<file path="src/rtl/sipo_pkg.sv">
// sipo_pkg
// Shared definitions for the serial-in/parallel-out deserializer:
//   - MSB_FIRST / LSB_FIRST : bit-order selector values
//   - MAX_WIDTH             : widest word the shift helper supports
//   - out_state_e           : output holding-register states
//   - shift_next()          : next shift-register value for one accepted bit
package sipo_pkg;

    localparam bit MSB_FIRST = 1'b1;
    localparam bit LSB_FIRST = 1'b0;
    localparam int MAX_WIDTH = 64;

    typedef enum logic {
        OUT_EMPTY = 1'b0,
        OUT_FULL  = 1'b1
    } out_state_e;

    // Works on a zero-extended MAX_WIDTH container so one function serves
    // every WIDTH; the caller truncates the result back to its own width.
    // MSB-first shifts left and inserts at bit 0; LSB-first shifts right
    // and inserts at bit width-1.
    function automatic logic [MAX_WIDTH-1:0] shift_next(
        input logic [MAX_WIDTH-1:0] cur,
        input logic                 bit_in,
        input int unsigned          width,
        input logic                 msb_first
    );
        logic [MAX_WIDTH-1:0] mask;
        logic [MAX_WIDTH-1:0] res;
        mask = (width >= MAX_WIDTH) ? '1 : ((64'd1 << width) - 64'd1);
        if (msb_first) begin
            res = (cur << 1) | 64'(bit_in);
        end else begin
            res = ((cur & mask) >> 1) | (64'(bit_in) << (width - 1));
        end
        return res & mask;
    endfunction

endpackage

</file>
<file path="src/rtl/sipo_shift_core.sv">
// sipo_shift_core
// Shift register, bit counter and frame alignment. Never stalls.
// Ports:
//   clk, rst        : clock, synchronous active-high reset
//   i_valid         : serial bit qualifier
//   i_serial        : serial data bit
//   i_frame_start   : realign; discards the partial word
//   o_word_done     : one-cycle pulse (combinational) on the completing edge
//   o_word          : completed word, valid while o_word_done is high
//   o_bit_count     : bits held in the current partial word
module sipo_shift_core #(
    parameter int unsigned WIDTH     = 8,
    parameter bit          MSB_FIRST = 1'b1,
    parameter int          CNT_W     = 4
) (
    input  logic             clk,
    input  logic             rst,
    input  logic             i_valid,
    input  logic             i_serial,
    input  logic             i_frame_start,
    output logic             o_word_done,
    output logic [WIDTH-1:0] o_word,
    output logic [CNT_W-1:0] o_bit_count
);
    import sipo_pkg::*;

    logic [WIDTH-1:0] r_shift;
    logic [CNT_W-1:0] r_count;

    logic [WIDTH-1:0] w_shift_next;
    logic [WIDTH-1:0] w_first_bit;
    logic             w_last;

    assign w_shift_next = WIDTH'(shift_next(64'(r_shift), i_serial, WIDTH, MSB_FIRST));
    // A frame_start bit starts a fresh word: shift it into an empty register.
    assign w_first_bit  = WIDTH'(shift_next(64'd0, i_serial, WIDTH, MSB_FIRST));
    assign w_last       = (r_count == CNT_W'(WIDTH - 1));

    // frame_start always wins over completion, even on the last bit slot.
    assign o_word_done  = i_valid && !i_frame_start && w_last;
    assign o_word       = w_shift_next;
    assign o_bit_count  = r_count;

    always_ff @(posedge clk) begin
        if (rst) begin
            r_shift <= '0;
            r_count <= '0;
        end else if (i_frame_start) begin
            if (i_valid) begin
                r_shift <= w_first_bit;
                r_count <= CNT_W'(1);
            end else begin
                r_shift <= '0;
                r_count <= '0;
            end
        end else if (i_valid) begin
            r_shift <= w_shift_next;
            r_count <= w_last ? '0 : r_count + CNT_W'(1);
        end
    end

endmodule

</file>
<file path="src/rtl/sipo_deserializer.sv">
// sipo_deserializer
// Serial-in/parallel-out deserializer with selectable bit order, frame
// alignment, a one-entry valid/ready output register and a sticky overrun.
// Ports:
//   clk, rst       : clock, synchronous active-high reset
//   in_valid       : serial_in is sampled only when high
//   serial_in      : serial data bit
//   frame_start    : word alignment marker
//   out_data       : completed word (flop)
//   out_valid      : out_data holds an unconsumed word (flop)
//   out_ready      : consumer takes out_data on out_valid && out_ready
//   overrun        : sticky, a completed word was dropped
//   clear_overrun  : clears overrun (a simultaneous set wins)
//   bit_count      : bits in the current partial word
//
// Handshake: a word transfers on any rising edge where out_valid && out_ready.
// out_valid never depends combinationally on out_ready, and out_data only
// changes when a new word is loaded.
module sipo_deserializer #(
    parameter  int unsigned WIDTH     = 8,
    parameter  bit          MSB_FIRST = 1'b1,
    localparam int          CNT_W     = $clog2(WIDTH + 1)
) (
    input  logic             clk,
    input  logic             rst,
    input  logic             in_valid,
    input  logic             serial_in,
    input  logic             frame_start,
    output logic [WIDTH-1:0] out_data,
    output logic             out_valid,
    input  logic             out_ready,
    output logic             overrun,
    input  logic             clear_overrun,
    output logic [CNT_W-1:0] bit_count
);
    import sipo_pkg::*;

    out_state_e       r_state;
    out_state_e       w_next_state;
    logic [WIDTH-1:0] r_data;
    logic             r_overrun;
    logic             w_load;
    logic             w_set_ovr;
    logic             w_word_done;
    logic [WIDTH-1:0] w_word;

    sipo_shift_core #(
        .WIDTH     (WIDTH),
        .MSB_FIRST (MSB_FIRST),
        .CNT_W     (CNT_W)
    ) u_core (
        .clk           (clk),
        .rst           (rst),
        .i_valid       (in_valid),
        .i_serial      (serial_in),
        .i_frame_start (frame_start),
        .o_word_done   (w_word_done),
        .o_word        (w_word),
        .o_bit_count   (bit_count)
    );

    always_comb begin
        w_next_state = r_state;
        w_load       = 1'b0;
        w_set_ovr    = 1'b0;
        case (r_state)
            OUT_EMPTY: begin
                if (w_word_done) begin
                    w_load       = 1'b1;
                    w_next_state = OUT_FULL;
                end
            end
            OUT_FULL: begin
                if (w_word_done && out_ready) begin
                    // Old word leaves as the new one arrives.
                    w_load = 1'b1;
                end else if (w_word_done) begin
                    // Nowhere to put the new word: drop it, keep the old one.
                    w_set_ovr = 1'b1;
                end else if (out_ready) begin
                    w_next_state = OUT_EMPTY;
                end
            end
            default: w_next_state = OUT_EMPTY;
        endcase
    end

    always_ff @(posedge clk) begin
        if (rst) begin
            r_state   <= OUT_EMPTY;
            r_data    <= '0;
            r_overrun <= 1'b0;
        end else begin
            r_state <= w_next_state;
            if (w_load) begin
                r_data <= w_word;
            end
            if (w_set_ovr) begin
                r_overrun <= 1'b1;
            end else if (clear_overrun) begin
                r_overrun <= 1'b0;
            end
        end
    end

    // out_valid is a direct decode of the one-bit state flop.
    assign out_valid = (r_state == OUT_FULL);
    assign out_data  = r_data;
    assign overrun   = r_overrun;

endmodule

</file>
<file path="config.mk">
export PLATFORM = ihp-sg13g2
export DESIGN_NAME = sipo_deserializer
export DESIGN_NICKNAME = d
export VERILOG_FILES = /design/src/rtl/sipo_pkg.sv /design/src/rtl/sipo_shift_core.sv /design/src/rtl/sipo_deserializer.sv
export SDC_FILE = /design/constraint.sdc
export NUM_CORES = 1
export LEC_CHECK = 0
export BUFFER_PORTS_ARGS = -buffer_cell sg13g2_buf_2
export CAP_MARGIN = 0
export CORE_MARGIN = 20
export CORE_UTILIZATION = 45
export CTS_BUF_LIST = sg13g2_buf_4 sg13g2_buf_8 sg13g2_buf_16
export CTS_CLUSTER_SIZE = 5
export DETAILED_ROUTE_END_ITERATION = 8
export MAX_ROUTING_LAYER = Metal4
export PLACE_DENSITY_LB_ADDON = 0.25
export SLEW_MARGIN = 40
export SYNTH_ARGS = -nofsm -noshare
export SYNTH_HDL_FRONTEND = slang
export SYNTH_SLANG_ARGS = --single-unit
</file>
<file path="constraint.sdc">
create_clock -name clk -period 1.37 [get_ports clk]
set_clock_uncertainty 0.15 [all_clocks]
set_input_delay 0.137 -clock clk [delete_from_list [all_inputs] [get_ports clk]]
set_output_delay 0.137 -clock clk [all_outputs]
set_load 0.02 [all_outputs]
</file>
==> results.md, run 1 <==
- Status: finished, final reports clean
- Clock root cell: buf_4
- Pins over their fanout limit: 0
- Post-Route WL: ~2700 um
- FF-to-FF path depth: 3
- Tightest Pin Transition: about 210 ps
- GPL Wtd Cong: 0.6006
- Post-synth top area share: 0.5716
- Die X: 103.2 um
- Crit Path Max Fanout: 8
- Largest net degree at the start of global routing: 9
- Synth-to-Final Area Change: 23.59%
- Mapped Cells: 96
- Synth area leader: dfrbpq_1
- CTS tree: built
- Synth warn: 1
- Peak supply drop: about 1900 uV
- Core footprint: about 0.0038 mm2
- H-tree depth: 2
- Max Clk Rate: 846.4 MHz
- Critical Path Sink: out_data[1]
- Num CTS Buffers: 5
- GRT Util Overall: 0.05728
- Setup Viol. Count Final: 0
- Setup crit start: u_core.o_bit_count[1]
- Flop2flop setup slack: around 190 ps
- DRT Pass-1 Iters: 3
- Fin crit share: 0.8624
- Reg clk slew, reported paths: roughly 40 ps
- Total gr overflow: 0
- Routed len/inst: approximately 18 um
- Global-route wire length before repair: 4608 um
- Req. time, crit path: ~1300 ps
- Tot Pwr: between 1 and 1.5 mW
- CP endpoint kind: flop
- Critical path, cell by cell: and4_1, and3_1, mux2_1
- RR Endpoint: out_data[1]
- Reg-to-reg startpoint: u_core.o_bit_count[1]
- Syn Std Cell Area: 0.001800 mm2
- Clock Sinks: 21
- CP max stage delay: 270 ps
- Diodes inserted: 0
- Unrepaired setup endpoints after global routing: false
- Initial Utilization: 0.4733
- MaxCap Viol Count: 0
- Most frequent cells in the layout: dfrbpq_1, tiehi, buf_2, nor2b_1, nand2b_1
- Fin. Hold Viols: 0
- Number of remaining DRC errors: 0
- Buffers on Ports: 20
- Die area: around 0.011 mm2
- Proportion of layout cells with a drive suffix above 1: 0.1712
- Total negative slack: 0 ps
- Vias in the first global route: 749
- Worst slew margin: 0.9161
- # Taps: 0
- Hold depth: 3
- Dpl hpwl: roughly 2100 um
- Worst-Skew Late Latency: between 150 and 200 ps
- Via count: 686
- IO Pins: 21
- Core Rows: 16
- Syn avg cell area: around 19 um2
- Worst path arrival time: approximately 1100 ps
- Vert. Die Dim: 103.2 um
- Initial antenna violation count: 0
- Setup CP Type: reg -> reg
- Min Tclk post-route: roughly 1200 ps
- Leak: between 100 and 150 nW
- 1st-iter DRT viols: 14
- PD cells: about 520 mW/mm2
- Sequential-to-total area share from yosys stat: 0.5716
- Clk buf depth: 2
- Count of cell types in the netlist: 19
- Fillers: 233
- Worst path slowest cell: and3_1
- #FFs+latches synth: 21
- Antenna Nets Post-Route: 0
- Max-slew violation count: 0
- Post-CTS setup buffers: 0
- Worst min path class: in -> reg
- Number of nets in the layout: 152
- Top post-synthesis cells by area: dfrbpq_1, nor2b_1, mux2_1
- Crit path launch type: flop
- DR vias/cell: 4.699
-- critical path, delay by kind of cell (launching register included) --
family           cells  cell delay, ps
muxes                1             220
DFF                  1             220
and+or+nand+nor      2             480
-- stage by stage --
| step | util | cells | hold slack [ps] | setup WS, ps | area [um2] |
|---|---|---|---|---|---|
| detailed placement | 0.5487 | 135 | 129.8 | 168.4 | 2087 |
| global route | 0.5849 | 146 | 44.23 | 111.5 | 2224 |
| finish | 0.5849 | 146 | 26.89 | 188.5 | 2224 |
| floorplan | - | 116 | 116.1 | 281.6 | 1945 |
| CTS | 0.5849 | 146 | 15.48 | 169.3 | 2224 |
| global placement | 0.5487 | 135 | 130.9 | 206.1 | 2087 |
-- cell usage after synthesis --
library cell	count
dfrbpq_1	21
nor2b_1	19
nand2b_1	9
a21oi_1	8
mux2_1	8
nand2_1	8
nor2_1	5
buf_1	4
buf_8	2
nand3_1	2
xor2_1	2
and3_1	1
and4_1	1
inv_1	1
nor3_1	1
o21ai_1	1
or2_1	1
tiehi	1
xnor2_1	1
-- registers in the layout, summed over array words and instances (netlist names) --
register / flops
u_core.r_shift: 7
out_data: 8
u_core.o_bit_count: 4
out_valid: 1
overrun: 1
-- worst min-delay path by stage --
stage | end | slack, ps | startpoint
floorplan | out_valid | 120 | out_ready
global placement | u_core.o_bit_count[3] | 130 | u_core.o_bit_count[3]
detailed placement | u_core.o_bit_count[3] | 130 | u_core.o_bit_count[3]
CTS | u_core.o_bit_count[0] | 20 | in_valid
global route | u_core.r_shift[0] | 40 | serial_in
finish | u_core.o_bit_count[0] | 30 | in_valid
-- report_power, final --
| part | internal (mW) | switching, mW |
|---|---|---|
| registers | 0.833 | 0.00280 |
| clock network | 0.141 | 0.135 |
| logic | 0.0231 | 0.0263 |
| total | 0.997 | 0.164 |
-- cells by family after synthesis --
group,synth area share
simple gates,0.2288
flops,0.5716
compound gates,0.04536
mux,0.08065
buf+inv,0.04536
xor+xnor,0.02419
other cells,0.004032
-- area by class of cell --
cell class              instances  area [um2]  area share
repair buffers                 28       266.7      0.1199
flip-flops and latches         21        1029      0.4625
inverters                       1       5.443    0.002447
tie cells                      21       152.4     0.06852
clock inverters                 3       16.33    0.007341
multi-input cells              67       682.2      0.3067
clock buffers                   5       72.58     0.03263
-- metal layers --
layer / wire (um) / track usage / part of all wire
Metal2: 1620 / 0.1154 / 0.60
Metal3: 1073 / 0.05667 / 0.40
Metal4: 0 / 0 / 0
Metal5: 0 / - / 0
-- repair_timing --
| item | CTS | global route |
|---|---|---|
| hold buffers | 3 | 0 |
| endpoints found under the hold margin | 4 | 0 |
| gates resized for setup | 0 | 0 |
(Power assumes the default switching activity.)
==> inputs of run 2 (changes only) <==
CORE_MARGIN = default   (was 20)
==> run 2 against run 1 <==
  * Via count up 1.9%
  * Count of clock-buffer cells in the layout unchanged
  * Register-to-register slack hardly changed
  * Power is 0.19% higher
  * Final cell count did not move
  * Non-clock buffer count is the same
  * Utilization unchanged
  * Clock power about the same
  * Setup slack better by 2.1 ps
  * Die area decreased by 9.5%
  * Final area stayed put
  * Largest cell class unchanged
==> results.md, run 2 (synthesized netlist as in run 1, its figures left out) <==
- Status: finished, final reports clean
- Max Clk Rate: about 850 MHz
- CP max stage delay: 270 ps
- Worst slew margin: 0.9153
- Number of nets in the layout: 152
- CTS tree: built
- Min Tclk post-route: roughly 1200 ps
- Dpl ws: between 150 and 200 ps
- Req. time, crit path: between 1000 and 1500 ps
- Proportion of layout cells with a drive suffix above 1: 0.1712
- Global-route wire length before repair: between 4000 and 5000 um
- Initial Utilization: 0.4733
- Worst path arrival time: 1100 ps
- Pins over their fanout limit: 0
- Worst-Skew Late Latency: 190 ps
- WP buf/inv: 0
- MaxCap Viol Count: 0
- Die area: a little under 0.01 mm2
- Diodes inserted: 0
- Buffers on Ports: 20
- Peak supply drop: approximately 3600 uV
- Critical path, cell by cell: and4_1, and3_1, mux2_1
- Leak: between 100 and 150 nW
- DRT Pass-1 Iters: 4
- Worst min path class: in -> reg
- Crit path launch type: flop
- Dpl cell area: 0.002087 mm2
- Die X: between 90 and 100 um
- Util after Layout: 0.5849
- GPL Wtd Cong: approximately 0.59
- Vert. Die Dim: 98.25 um
- Clk buf depth: 2
- Final instance area: ~0.0022 mm2
- Fin crit share: 0.8609
- Max-slew violation count: 0
- Tightest Pin Transition: roughly 210 ps
- Synth-to-Final Area Change: 23.59%
- IO Pins: 21
- Number of remaining DRC errors: 0
- Clock root cell: buf_4
- H-tree depth: 2
- CP endpoint kind: flop
- Fin. Hold Viols: 0
- Core footprint: about 0.0038 mm2
- Dpl hpwl: a little over 2000 um
- GRT Util Overall: 0.05993
- Most frequent cells in the layout: dfrbpq_1, tiehi, buf_2, nor2b_1, nand2b_1
- Core Rows: 16
- Vias in the first global route: about 750
- Reg clk slew, reported paths: around 50 ps
- Routed len/inst: ~18 um
- DR vias/cell: ~4.8
- Final Worst Setup Slack: approximately 190 ps
- Setup Viol. Count Final: 0
- Max FFs per register: 8
- Num CTS Buffers: 5
- Clock Sinks: 21
- Antenna Nets Post-Route: 0
- Total negative slack: 0 ps
- 1st-iter DRT viols: 31
- Crit path max-delay family: simple AND/OR/NAND/NOR gates
- # Taps: 0
- PD cells: roughly 520 mW/mm2
- Total gr overflow: 0
- Setup CP Type: reg -> reg
- Crit Path Max Fanout: 8
- Via count: 699
- Initial antenna violation count: 0
- Worst path slowest cell: and3_1
- Largest net degree at the start of global routing: 9
- Unrepaired setup endpoints after global routing: false
- Post-Route WL: between 2000 and 3000 um
- Fillers: between 200 and 250
==> run 2: cell counts in the layout (fill, tap and decap cells not counted) <==
No cell type changed its count.
==> run 2: final cells by class <==
| type | instances | area (um2) | area share |
|---|---|---|---|
| clock inverter | 3 | 16.33 | 0.007341 |
| inverter | 1 | 5.443 | 0.002447 |
| tie | 21 | 152.4 | 0.06852 |
| clock buffer | 5 | 72.58 | 0.03263 |
| sequential | 21 | 1029 | 0.4625 |
| timing repair buffer | 28 | 266.7 | 0.1199 |
| multi-input combinational | 67 | 682.2 | 0.3067 |
==> run 2: power breakdown <==
part           switching (mW)  internal, mW
Sequential            0.00281         0.833
Clock                   0.137         0.141
Combinational          0.0263        0.0230
==> run 2: what timing repair did <==
action | CTS | global route
gates resized for setup | 0 | 0
endpoints found under the hold margin | 4 | 1
hold buffers | 2 | 1
setup buffers | 0 | 0
==> run 2: worst paths after layout <==
path	startpoint	endpoint	slack, ps	cells after the start
worst max register to register	u_core.o_bit_count[1]	out_data[5]	190	3
worst min register to register	u_core.o_bit_count[3]	u_core.o_bit_count[3]	140	2
worst max-delay path	u_core.o_bit_count[1]	out_data[5]	190	3
worst min-delay path	frame_start	u_core.o_bit_count[3]	20	3
==> run 2: per-layer routing <==
| metal | vias up | routed length, um | track usage |
|---|---|---|---|
| Metal5 | - | 0 | - |
| Metal3 | 6 | 1071 | 0.06228 |
| Metal4 | 0 | 27 | 0 |
| Metal1 | 404 | - | - |
| Metal2 | 289 | 1510 | 0.1167 |
==> run 2: per-stage QoR <==
step / power, mW / hold WS (ps) / cells
after floorplan: 0.8780 / 116.1 / 116
after global placement: 0.8889 / 136.2 / 135
after detailed placement: 0.8896 / 128.8 / 135
after CTS: 1.173 / 1.755 / 145
after global routing: 1.205 / 24.31 / 146
final: 1.163 / 20.47 / 146
==> run 2: worst reg2reg max path, stage delays in order (launching register included) <==
cell and delay (ps):
dfrbpq_1 220, and4_1 210, and3_1 270, mux2_1 210
==> inputs of run 3 (changes only) <==
BUFFER_PORTS_ARGS = -buffer_cell sg13g2_buf_4   (was -buffer_cell sg13g2_buf_2)
CORE_UTILIZATION = 35   (was 45)
==> run 3 against run 2 <==
  * Via count shrank 3.7%
  * Combinational power is 8.1% higher
  * Global-route usage shrank 0.65 points
  * Utilization is 11 points lower
  * Largest power group unchanged
  * Maximum frequency is 0.29% lower
  * Sequential share of layout area down 1.8 points
  * Die area up 18%
  * Largest cell class unchanged
==> results.md, run 3 (synthesized netlist as in run 1, its figures left out) <==
- Status: finished, final reports clean
- Placed Instances: roughly 140
- Fin. Hold Viols: 0
- RR Endpoint: out_data[0]
- Reg-to-reg startpoint: u_core.o_bit_count[1]
- Max Clk Rate: around 850 MHz
- Clk buf depth: 2
- Max-slew violation count: 0
- Metal3 Wirelength: approximately 1200 um
- Global-route wire length before repair: 4456 um
- Total negative slack: 0 ps
- Vias in the first global route: between 700 and 800
- Die X: between 100 and 150 um
- GRT Util Overall: 0.05340
- Core footprint: 0.004834 mm2
- Largest net degree at the start of global routing: 9
- Leak: around 170 nW
- FF-to-FF path depth: 3
- Post-Route WL: approximately 2700 um
- MaxCap Viol Count: 0
- Crit Path Max Fanout: 8
- Worst-Skew Late Latency: around 190 ps
- Req. time, crit path: 1300 ps
- Core Rows: 18
- Worst slew margin: 0.9147
- PD cells: ~500 mW/mm2
- # Taps: 0
- Post-route insts no fill: between 100 and 150
- Pins over their fanout limit: 0
- Proportion of layout cells with a drive suffix above 1: 0.1724
- H-tree depth: 2
- Most frequent cells in the layout: buf_4, dfrbpq_1, tiehi, nor2b_1, nand2b_1
- Peak supply drop: 2768 uV
- Setup crit start: u_core.o_bit_count[1]
- CP endpoint kind: flop
- Fillers: 286
- Diodes inserted: 0
- DRT Pass-1 Iters: 3
- Setup CP Type: reg -> reg
- IO Pins: 21
- Synth-to-Final Area Change: 28.73%
- Antenna Nets Post-Route: 0
- Wire length on Metal2: 1550 um
- Initial Utilization: 0.3724
- GPL Wtd Cong: 0.5795
- Hold WS: ~12 ps
- Vert. Die Dim: 106.7 um
- Worst path arrival time: roughly 1100 ps
- Fin crit share: 0.8634
- Clock root cell: buf_4
- Number of remaining DRC errors: 0
- Max FFs per register: 8
- Routed len/inst: 18.81 um
- Tightest Pin Transition: roughly 210 ps
- Num CTS Buffers: 5
- Flop2flop setup slack: 190 ps
- DR WL Metal4: 0 um
- Clock Sinks: 21
- Via count: between 600 and 700
- Dpl hpwl: 2156 um
- DR vias/cell: between 4 and 5
- Critical Path Sink: out_data[0]
- Reg clk slew, reported paths: approximately 40 ps
- Total gr overflow: 0
- Min Tclk post-route: between 1000 and 1500 ps
- Crit path launch type: flop
- 1st-iter DRT viols: 22
- Commonest non-fill, non-tap cell in the layout: buf_4
- Worst min path class: in -> reg
- Buffers on Ports: 20
- CTS tree: built
- Die area: 0.01139 mm2
- Setup Viol. Count Final: 0
- Number of nets in the layout: between 150 and 200
- Unrepaired setup endpoints after global routing: false
- Initial antenna violation count: 0
- Post-CTS Resized: 0
## run 3: cell types whose count changed in the layout (fill, tap and decap cells not counted), sizes merged
cell / previous run / this run
dlygate4sd3: 3 / 2
## run 3: how the worst min path moves through the flow
stage,from,to,depth (start not counted)
global route,out_ready,out_valid,4
finish,out_ready,out_valid,4
CTS,clear_overrun,overrun,3
detailed placement,u_core.o_bit_count[3],u_core.o_bit_count[3],2
global placement,u_core.o_bit_count[3],u_core.o_bit_count[3],2
floorplan,out_ready,out_valid,3
## run 3: per-stage QoR
stage / util / power (mW) / setup WS, ps / area (um2)
finish: 0.4794 / 1.172 / 187.1 / 2317
CTS: 0.4760 / 1.178 / 173.8 / 2301
floorplan: - / 0.8780 / 281.6 / 1945
detailed placement: 0.4542 / 0.8953 / 187.0 / 2195
global route: 0.4794 / 1.213 / 123.7 / 2317
global placement: 0.4542 / 0.8943 / 207.4 / 2195
## run 3: metal layers
metal,up-vias,GRT usage,part of all wire
Metal1,403,-,-
Metal2,270,0.09672,0.57
Metal3,0,0.06106,0.43
Metal4,0,0,0
Metal5,-,-,0
## run 3: power by group
part / internal, mW / total [mW] / switching (mW)
clock: 0.141 / 0.283 / 0.141
sequential: 0.833 / 0.836 / 0.00316
combinational: 0.0265 / 0.0533 / 0.0268
total: 1.00 / 1.17 / 0.171
## run 3: repair_timing
action                                  in CTS  in global routing
setup buffers                                0                  0
endpoints found under the setup margin       0                  0
hold buffers                                 1                  1
hold endpoints to repair                     4                  1
## run 3: final cells by class
type	instances	area, um2	area share
multi-input combinational	67	682.2	0.2944
clock buffer	5	72.58	0.03132
inverter	1	5.443	0.002349
sequential	21	1029	0.4440
clock inverter	3	16.33	0.007048
tie	21	152.4	0.06578
timing repair buffer	27	359.3	0.1551
## run 3: critical path, cell delays in order, from the launching register on
cell	delay, ps
dfrbpq_1	230
and4_1	210
and3_1	270
mux2_1	210
